`src/rtl/regfile_onehot_bank.sv`:
```
// Register bank written through a one-hot enable vector.
// Two combinational read ports with optional same-cycle write bypass.
module regfile_onehot_bank #(
  parameter int unsigned WIDTH    = 64,
  parameter int unsigned NREG     = 32,
  parameter int unsigned ZERO_REG = 31,
  parameter bit          BYPASS   = 1'b1,
  localparam int unsigned AW      = $clog2(NREG)
) (
  input  logic             clk,
  input  logic             reset_n,
  input  logic [NREG-1:0]  wr_onehot,
  input  logic [WIDTH-1:0] wr_data,
  input  logic [AW-1:0]    rd_addr_a,
  input  logic [AW-1:0]    rd_addr_b,
  output logic [WIDTH-1:0] rd_data_a,
  output logic [WIDTH-1:0] rd_data_b,
  output logic             onehot_err,
  output logic [15:0]      wr_count
);

  localparam logic [AW-1:0] ZIDX = AW'(ZERO_REG);

  logic [WIDTH-1:0] regs_q [NREG];
  logic [WIDTH-1:0] regs_d [NREG];
  logic             err_q;
  logic             err_d;
  logic [15:0]      cnt_q;
  logic [15:0]      cnt_d;

  logic any_set;
  logic multi_set;
  logic wr_valid;

  // Clearing the lowest set bit leaves something only if 2+ bits were set.
  assign any_set   = |wr_onehot;
  assign multi_set = |(wr_onehot & (wr_onehot - NREG'(1)));
  assign wr_valid  = any_set && !multi_set;

  always_comb begin
    for (int i = 0; i < NREG; i++) begin
      regs_d[i] = regs_q[i];
      if (wr_valid && wr_onehot[i] && (i != ZERO_REG))
        regs_d[i] = wr_data;
    end
  end

  always_comb begin
    err_d = err_q | multi_set;
    cnt_d = cnt_q;
    if (wr_valid && (cnt_q != 16'hFFFF))
      cnt_d = cnt_q + 16'd1;
  end

  always_ff @(posedge clk or negedge reset_n) begin
    if (!reset_n) begin
      for (int i = 0; i < NREG; i++)
        regs_q[i] <= '0;
      err_q <= 1'b0;
      cnt_q <= '0;
    end else begin
      for (int i = 0; i < NREG; i++)
        regs_q[i] <= regs_d[i];
      err_q <= err_d;
      cnt_q <= cnt_d;
    end
  end

  logic byp_a;
  logic byp_b;

  assign byp_a = BYPASS && wr_valid && wr_onehot[rd_addr_a];
  assign byp_b = BYPASS && wr_valid && wr_onehot[rd_addr_b];

  always_comb begin
    rd_data_a = regs_q[rd_addr_a];
    if (byp_a)
      rd_data_a = wr_data;
    if (rd_addr_a == ZIDX)
      rd_data_a = '0;
  end

  always_comb begin
    rd_data_b = regs_q[rd_addr_b];
    if (byp_b)
      rd_data_b = wr_data;
    if (rd_addr_b == ZIDX)
      rd_data_b = '0;
  end

  assign onehot_err = err_q;
  assign wr_count   = cnt_q;

endmodule

```
`config.mk`:
```
export PLATFORM = asap7
export DESIGN_NAME = regfile_onehot_bank
export DESIGN_NICKNAME = d
export VERILOG_FILES = /design/src/rtl/regfile_onehot_bank.sv
export SDC_FILE = /design/constraint.sdc
export NUM_CORES = 2
export LEC_CHECK = 0
export BUFFER_PORTS_ARGS = -buffer_cell BUFx2_ASAP7_75t_R
export CAP_MARGIN = 20
export CORE_MARGIN = 1
export CORE_UTILIZATION = 53
export CORNER = BC
export DETAILED_ROUTE_END_ITERATION = 6
export GPL_TIMING_DRIVEN = 0
export PLACE_DENSITY = 0.79
export REMOVE_ABC_BUFFERS = 1
export SLEW_MARGIN = 40
export SYNTH_ARGS = -nofsm -noshare
export SYNTH_HDL_FRONTEND = slang
export SYNTH_SLANG_ARGS = --single-unit
```
`constraint.sdc`:
```
# times in ps, capacitances in fF
create_clock -name clk -period 921 [get_ports clk]
set_input_delay 184.2 -clock clk [delete_from_list [all_inputs] [get_ports clk]]
set_output_delay 184.2 -clock clk [all_outputs]
set_load 0.5 [all_outputs]
```
`asap7_excerpts/config.mk`:
```
# From asap7/config.mk (excerpt)
# A value set with ?= is a default, which the design's own settings replace.
export DONT_USE_CELLS          = *x1p*_ASAP7* *xp*_ASAP7*
export DONT_USE_CELLS          += SDF* ICG*
export PLACE_DENSITY ?= 0.60
export MIN_ROUTING_LAYER       ?= M2
export MIN_CLK_ROUTING_LAYER   ?= M4
export MAX_ROUTING_LAYER       ?= M7
```
`asap7_excerpts/tech.lef`:
```
# From asap7/lef/asap7_tech_1x_201209.lef (excerpt)
LAYER M1
  TYPE ROUTING ;
  DIRECTION VERTICAL ;
  PITCH 0.036 ;
  WIDTH 0.018 ;
END M1
LAYER M2
  TYPE ROUTING ;
  DIRECTION HORIZONTAL ;
  WIDTH 0.018 ;
  PITCH 0.045 0.036 ;
END M2
LAYER M3
  TYPE ROUTING ;
  DIRECTION VERTICAL ;
  PITCH 0.036 ;
  WIDTH 0.018 ;
END M3
LAYER M4
  TYPE ROUTING ;
  DIRECTION HORIZONTAL ;
  PITCH 0.048 ;
  WIDTH 0.024 ;
END M4
LAYER M5
  TYPE ROUTING ;
  DIRECTION VERTICAL ;
  PITCH 0.048 ;
  WIDTH 0.024 ;
END M5
LAYER M6
  TYPE ROUTING ;
  DIRECTION HORIZONTAL ;
  PITCH 0.064 ;
  WIDTH 0.032 ;
END M6
LAYER M7
  TYPE ROUTING ;
  DIRECTION VERTICAL ;
  PITCH 0.064 ;
  WIDTH 0.032 ;
  TYPE ROUTING ;
  DIRECTION VERTICAL ;
END M7
# From asap7/lef/asap7sc7p5t_28_R_1x_220121a.lef (excerpt)
SITE asap7sc7p5t
  CLASS CORE ;
  SIZE 0.054 BY 0.270 ;
END asap7sc7p5t
```
`asap7_excerpts/setRC.tcl`:
```
# From asap7/setRC.tcl (excerpt)
# Resistance in kohm and capacitance in fF, per um of wire. Final timing uses extracted values instead.
set_layer_rc -layer M2 -resistance 4.62311E-02 -capacitance 1.84542E-01
set_layer_rc -layer M3 -resistance 3.63251E-02 -capacitance 1.53955E-01
set_layer_rc -layer M4 -resistance 2.03083E-02 -capacitance 1.89434E-01
set_layer_rc -layer M5 -resistance 1.93005E-02 -capacitance 1.71593E-01
set_layer_rc -layer M6 -resistance 1.18619E-02 -capacitance 1.76146E-01
set_layer_rc -layer M7 -resistance 1.25311E-02 -capacitance 1.47030E-01
set_wire_rc -signal -resistance 3.23151E-02 -capacitance 1.73323E-01
set_wire_rc -clock -resistance 5.13971E-02 -capacitance 1.44549E-01
```
`asap7_excerpts/cells.lib`:
```
/* Parts of the Liberty data used for synthesis and timing (excerpt, values as in the source).
   Cells: for some kinds of gate, the type with the most instances after synthesis. Some cells of
   the worst setup path after synthesis are included. Some of that path's arcs have their delay
   table, in full. The other tables are samples, cut to their first index points. All files have the
   units and conditions of the first. Everything else is left out. */
/* asap7/lib/NLDM/asap7sc7p5t_INVBUF_RVT_FF_nldm_220122.lib.gz */
library (asap7sc7p5t_INVBUF_RVT_FF_nldm_211120) {
  delay_model : table_lookup;
  capacitive_load_unit (1,ff);
  leakage_power_unit : "1pW";
  time_unit : "1ps";
  voltage_unit : "1V";
  input_threshold_pct_fall : 50;
  input_threshold_pct_rise : 50;
  nom_temperature : 0;
  nom_voltage : 0.77;
  output_threshold_pct_fall : 50;
  output_threshold_pct_rise : 50;
  slew_lower_threshold_pct_fall : 10;
  slew_lower_threshold_pct_rise : 10;
  slew_upper_threshold_pct_fall : 90;
  slew_upper_threshold_pct_rise : 90;
  operating_conditions (PVT_0P77V_0C) {
    process : 1;
    temperature : 0;
    voltage : 0.77;
  }
  lu_table_template (delay_template_7x7_x1) {
    variable_1 : input_net_transition;
    variable_2 : total_output_net_capacitance;
  }
  cell (BUFx2_ASAP7_75t_R) {
    area : 0.0729;
    leakage_power () {
      value : 86.9786;
    }
    pin (Y) {
      direction : output;
      function : "A";
    }
    pin (A) {
      direction : input;
      capacitance : 0.577042;
      rise_capacitance : 0.577042;
      fall_capacitance : 0.576706;
    }
  }
  cell (BUFx3_ASAP7_75t_R) {
    area : 0.08748;
    pin (Y) {
      direction : output;
      function : "A";
      timing () {
        related_pin : "A";
        timing_sense : positive_unate;
        timing_type : combinational;
        cell_fall (delay_template_7x7_x1) {
          index_1 ("5, 10, 20, 40, 80, 160, 320");
          index_2 ("1.44, 2.88, 5.76, 11.52, 23.04, 46.08, 92.16");
          values ( \
            "12.1753, 13.7857, 16.5021, 21.2998, 30.376, 48.2728, 83.9723", \
            "13.7892, 15.4008, 18.1104, 22.91, 31.9999, 49.9048, 85.5989", \
            "16.8735, 18.4813, 21.196, 26.0084, 35.091, 52.977, 88.6855", \
            "21.4569, 23.1935, 26.0286, 30.9357, 40.0614, 57.9568, 93.6266", \
            "27.9178, 29.7985, 32.795, 37.8172, 47.0131, 64.9496, 100.498", \
            "36.7644, 38.8452, 42.1467, 47.4446, 56.6964, 74.5096, 110.114", \
            "49.6091, 51.953, 55.6697, 61.3955, 71.0156, 88.8578, 124.479" \
          );
        }
      }
    }
    pin (A) {
      direction : input;
      capacitance : 0.693513;
      rise_capacitance : 0.693366;
      fall_capacitance : 0.693513;
    }
  }
}
/* asap7/lib/NLDM/asap7sc7p5t_OA_RVT_FF_nldm_211120.lib.gz */
library (asap7sc7p5t_OA_RVT_FF_nldm_211120) {
  cell (OA211x2_ASAP7_75t_R) {
    area : 0.11664;
    leakage_power () {
      value : 109.87;
    }
    pin (Y) {
      direction : output;
      function : "(A1 * B * C) + (A2 * B * C)";
    }
    pin (A1) {
      direction : input;
      capacitance : 0.541166;
      rise_capacitance : 0.536639;
      fall_capacitance : 0.541166;
    }
    pin (A2) {
      direction : input;
      capacitance : 0.570419;
      rise_capacitance : 0.570067;
      fall_capacitance : 0.570419;
    }
    pin (B) {
      direction : input;
      capacitance : 0.437017;
      rise_capacitance : 0.437017;
      fall_capacitance : 0.430291;
    }
    pin (C) {
      direction : input;
      capacitance : 0.447261;
      rise_capacitance : 0.447261;
      fall_capacitance : 0.439142;
    }
  }
}
/* asap7/lib/NLDM/asap7sc7p5t_SIMPLE_RVT_FF_nldm_211120.lib.gz */
library (asap7sc7p5t_SIMPLE_RVT_FF_nldm_250407) {
  lu_table_template (delay_template_7x7) {
    variable_1 : input_net_transition;
    variable_2 : total_output_net_capacitance;
  }
  cell (NAND2x1_ASAP7_75t_R) {
    area : 0.08748;
    cell_leakage_power : 73.0228;
    leakage_power () {
      value : 73.0228;
    }
    pin (Y) {
      direction : output;
      function : "(!A) + (!B)";
    }
    pin (A) {
      direction : input;
      capacitance : 1.07898;
      rise_capacitance : 1.07898;
      fall_capacitance : 1.04531;
    }
    pin (B) {
      direction : input;
      capacitance : 1.08055;
      rise_capacitance : 1.07894;
      fall_capacitance : 1.08055;
    }
  }
  cell (OR2x2_ASAP7_75t_R) {
    area : 0.08748;
    pin (Y) {
      direction : output;
      function : "(A) + (B)";
      timing () {
        related_pin : "A";
        timing_sense : positive_unate;
        timing_type : combinational;
        cell_fall (delay_template_7x7) {
          index_1 ("5, 10, 20, 40, 80, 160, 320");
          index_2 ("1.44, 2.88, 5.76, 11.52, 23.04, 46.08, 92.16");
          values ( \
            "16.6202, 19.0773, 23.1727, 30.3887, 44.0183, 70.8838, 124.417", \
            "17.8061, 20.2612, 24.362, 31.584, 45.2245, 72.0898, 125.627", \
            "20.041, 22.4971, 26.5933, 33.8285, 47.4623, 74.31, 127.844", \
            "23.4809, 26.0188, 30.2268, 37.5396, 51.2088, 78.0433, 131.603", \
            "28.4383, 31.1127, 35.4661, 42.9243, 56.6673, 83.543, 137.121", \
            "35.5634, 38.444, 43.0284, 50.6756, 64.5327, 91.4871, 145.055", \
            "45.8059, 49.0244, 54.0396, 62.037, 76.1454, 103.123, 156.634" \
          );
        }
      }
    }
    pin (A) {
      direction : input;
      capacitance : 0.574119;
      rise_capacitance : 0.561511;
      fall_capacitance : 0.574119;
    }
    pin (B) {
      direction : input;
      capacitance : 0.572042;
      rise_capacitance : 0.572042;
      fall_capacitance : 0.571471;
    }
  }
}
/* asap7/lib/NLDM/asap7sc7p5t_SEQ_RVT_FF_nldm_220123.lib */
library (asap7sc7p5t_SEQ_RVT_FF_nldm_220123) {
  power_lut_template (passive_power_template_7x1) {
    variable_1 : input_transition_time;
  }
  cell (DFFASRHQNx1_ASAP7_75t_R) {
    area : 0.37908;
    leakage_power () {
      value : 190.671;
    }
    pin (QN) {
      direction : output;
      function : "IQN";
    }
    pin (CLK) {
      direction : input;
      capacitance : 0.503152;
      rise_capacitance : 0.503152;
      fall_capacitance : 0.502958;
      internal_power () {
        when : "(!D * !RESETN * !SETN * !QN)";
        rise_power (passive_power_template_7x1) {
          index_1 ("5, 10");
          values ( \
            "0.3345, 0.32966" \
          );
        }
      }
    }
    pin (D) {
      direction : input;
      capacitance : 0.623429;
      rise_capacitance : 0.623429;
      fall_capacitance : 0.620511;
    }
    pin (RESETN) {
      direction : input;
      capacitance : 0.802909;
      rise_capacitance : 0.802909;
      fall_capacitance : 0.800303;
    }
    pin (SETN) {
      direction : input;
      capacitance : 1.16446;
      rise_capacitance : 1.16211;
      fall_capacitance : 1.16446;
    }
    ff (IQN,IQNN) {
      clear : "!SETN";
      clocked_on : "CLK";
      next_state : "!D";
      preset : "!RESETN";
    }
  }
}
```
### Use of the excerpt's cells after synthesis

Cells by type:

| library cell | count | area (um2) |
|---|---|---|
| NAND2x1 | 2828 | 247.393 |
| DFFASRHQNx1 | 2001 | 758.539 |
| OA211x2 | 1893 | 220.800 |
| BUFx2 | 1564 | 114.016 |
| OR2x2 | 61 | 5.336 |
| BUFx3 | 58 | 5.074 |
| types not in the excerpt (30) | 6406 | 562.526 |
| total | 14811 | 1913.683 |

### Slew, load and delay along the worst setup path after synthesis

OpenSTA, ideal clock, no wires.

| start of the path | value |
|---|---|
| kind | in2out |
| input arrival | 184.2 ps |

Arc by arc:

| library cell | timing arc | edges | input transition (ps) | fanout | load capacitance (fF) | arc delay (ps) |
|---|---|---|---|---|---|---|
| BUFx3 | A to Y | fall to fall | 0.0 | 9 | 5.83 | 15.0 |
| OR5x1 | C to Y | fall to fall | 12.8 | 5 | 3.84 | 42.3 |
| OR3x1 | C to Y | fall to fall | 27.2 | 2 | 1.70 | 26.6 |
| BUFx4f | A to Y | fall to fall | 13.6 | 10 | 7.14 | 18.7 |
| OR5x1 | C to Y | fall to fall | 12.3 | 1 | 0.57 | 30.4 |
| AO221x1 | B1 to Y | fall to fall | 10.5 | 3 | 2.58 | 26.2 |
| OR3x1 | B to Y | fall to fall | 17.7 | 1 | 1.09 | 23.3 |
| BUFx4f | A to Y | fall to fall | 10.5 | 10 | 7.11 | 17.7 |
| OR3x2 | B to Y | fall to fall | 12.2 | 10 | 5.20 | 32.2 |
| BUFx2 | A to Y | fall to fall | 19.6 | 10 | 4.39 | 22.3 |
| OA211x2 | C to Y | fall to fall | 14.2 | 1 | 0.57 | 28.3 |
| OR2x2 | A to Y | fall to fall | 9.1 | 1 | 0.50 | 16.0 |

| end of the path | value |
|---|---|
| data arrival time | 483.2 ps |
| data required time | 736.8 ps |
| setup slack | 253.6 ps |

==> results.json <==
{
  "wl_mm": 58.9,
  "path_clk_slew_ps": 15,
  "grt_pass1_vias": 131000,
  "clock_sinks": 2001,
  "via_count": 157000,
  "firstDrtPassIters": 6,
  "min_path_type": "flip-flop to flip-flop",
  "worstSetupEndpointType": "output pin",
  "final_area_um2": 2110,
  "cellPowerDensity_nw_per_um2": 3170,
  "finalHoldWorstSlack_ps": 40.3,
  "postSynthAreaPerCell_um2": 0.129,
  "synth.distinct_cells": 36,
  "clock.fmax_mhz": 1050,
  "final_common_cell": "NAND2x1",
  "grt_use_total_pct": 17.4,
  "drc_errors": 0,
  "row_count": 222,
  "failed_checks": "setup timing",
  "final_cell_mix": "NAND2x1, DFFASRHQNx1, TIEHIx1, OA211x2, AO21x1",
  "crit_fanout": 78,
  "synth-seq-cells": 2001,
  "htreeDepth": 3,
  "clockBufferDepth": 4,
  "utilization_pct": 58.7,
  "p_leak_uw": 1.37,
  "wire_per_inst_um": 3.52,
  "core_um2": 3600,
  "critPathKind": "primary input to output pin",
  "drive_gt1_share_pct": 22.3,
  "required_ps": 737,
  "postPlaceCellArea_um2": 2040,
  "period_needed_ps": 948,
  "cts_tree": "built",
  "portBuffers": 252,
  "initial_utilization_pct": 53.2,
  "dpl_worst_slack_ps": -50.9,
  "dieArea_um2": 3860,
  "nFillCells": 17600,
  "seq_area_frac_synth_pct": 39.6,
  "setup_slack_ps": -27.1,
  "syn_inst": 14800,
  "vias_per_cell": 9.38,
  "status": "finished, violations left",
  "syn2layout_area_growth_pct": 10.4,
  "rsz0062_at_grt": "true",
  "critical_path_arrival_ps": 764,
  "grt_start_max_net_pins": 85,
  "report.final.slew_viol_count": 0,
  "finalSetupViolCount": 48,
  "fin_skew_ps": 7.28,
  "clk_latency_ps": 104,
  "numCtsBuffers": 110,
  "hold_viol": 0,
  "grt_pass1_wl_mm": 82.4,
  "instances_no_fill": 16700,
  "diodes": 0,
  "antenna_left": 0,
  "clockRootBuffer": "BUFx16f",
  "ir_drop_uv": 2650,
  "dieWidth_um": 62.1,
  "yosys_warnings": 1,
  "layout.nets": 16100,
  "fin_crit_sh_pct": 103,
  "ys.flop_type": "DFFASRHQNx1",
  "tightest_slew_ps": 275,
  "drt_iter0_drc": 5312,
  "slew_headroom_pct": 14.1,
  "numPlacedInstances": 16500,
  "cp-start-kind": "primary input",
  "hpwl_mm": 36.7,
  "place.gp.congestion": 0.554,
  "netlist_area_um2": 1910,
  "io_pins": 253,
  "die_h_um": 62.1,
  "synth_async_sr_flop_share_pct": 100,
  "grt-ovfl-total": 0,
  "drv_cap": 0
}
-- stage by stage --
stage / setup TNS (ps) / total power (uW)
global route: -134 / 6780
CTS: 0 / 6610
finish: -372 / 6690
floorplan: -371508 / 3060
global placement: -5753840 / 4920
detailed placement: -2973 / 3580
-- cell usage after synthesis, types with 9 or more instances --
cell type       n  area (um2)
AO221x1        62        9.04
OR3x1         872        76.3
BUFx2        1564         114
INVx1        1057        46.2
BUFx6f          9        1.31
XNOR2x2        12        1.92
AO32x1         38        4.43
OR2x2          61        5.34
DFFASRHQNx1  2001         759
OR4x1          74        7.55
OA21x2        456        46.5
OAI21x1       783        91.3
OA221x2        17        3.97
BUFx3          58        5.07
AND3x1       1257         110
NOR2x1        109        9.54
AO21x1       1314         115
OAI22x1       112        16.3
NAND2x1      2828         247
AND2x2        192        16.8
OA211x2      1893         221
OR5x1           9        1.05
-- timing repair --
action,in CTS,in global routing
gates cloned,3,20
setup buffers,2,21
hold buffers,0,0
setup endpoints to repair,114,127
pin swaps,17,22
resized for setup,12,21
-- registers in the layout, indices dropped and copies added, names as in the netlist --
name        count
regs_q       1984
wr_count       16
onehot_err      1
-- layout make-up --
cell class / instances / area (um2) / area share, %
multi-input combinational: 10100 / 991 / 46.9
sequential: 2001 / 759 / 35.9
timing repair buffer: 682 / 147 / 6.96
tie: 2001 / 87.5 / 4.14
clock buffer: 162 / 56.7 / 2.68
inverter: 1057 / 47.4 / 2.25
tap: 668 / 19.5 / 0.922
clock inverter: 35 / 3.86 / 0.183
-- final timing paths --
path | cells past startpoint | from | slack (ps) | to
setup / recovery | 13 | rd_addr_b[0] | -27 | rd_data_b[58]
setup reg to reg | 8 | wr_count[0] | 604 | wr_count[13]
min in group asynchronous | 2 | reset_n | 102 | regs_q[581]
hold / removal | 1 | regs_q[121] | 40 | regs_q[121]
hold reg to reg | 1 | regs_q[121] | 40 | regs_q[121]
max in group asynchronous | 9 | reset_n | 329 | regs_q[731]
-- per-layer routing --
layer | global-route usage [%] | vias to the layer above | share of wire [%] | wire (um)
M7 | 0.0443 | - | 0.027 | 16
M5 | 3.47 | 90 | 3.4 | 2000
M6 | 0.0751 | 6 | 0.21 | 122
M3 | 35.2 | 18500 | 48 | 28100
M4 | 6.70 | 1627 | 23 | 13300
M1 | - | 51400 | - | -
M2 | 40.5 | 85300 | 26 | 15300
-- worst max-delay path, stage by stage --
cell and delay (ps):
BUFx8 20, BUFx16f 42, BUFx16f 26, BUFx16f 40
BUFx16f 42, BUFx16f 37, OA211x2 44, OR3x1 21
AND3x1 15, AO221x1 22, OA211x2 23, OR2x2 19
BUFx2 14
-- power by group --
part	internal, uW	switching, uW
registers	2310	0.0000538
clock network	1860	1250
logic	536	727
-- kinds of logic after synthesis --
kind of cell | count (synthesis) | synth area share, %
xor gates and xnor gates | 12 | 0.101
buffers and inverters | 2693 | 8.74
other | 1 | 0.00229
DFF | 2001 | 39.6
and+or+nand+nor | 5411 | 24.8
AOI/OAI and AO/OA | 4693 | 26.7
(Power assumes the default switching activity.)
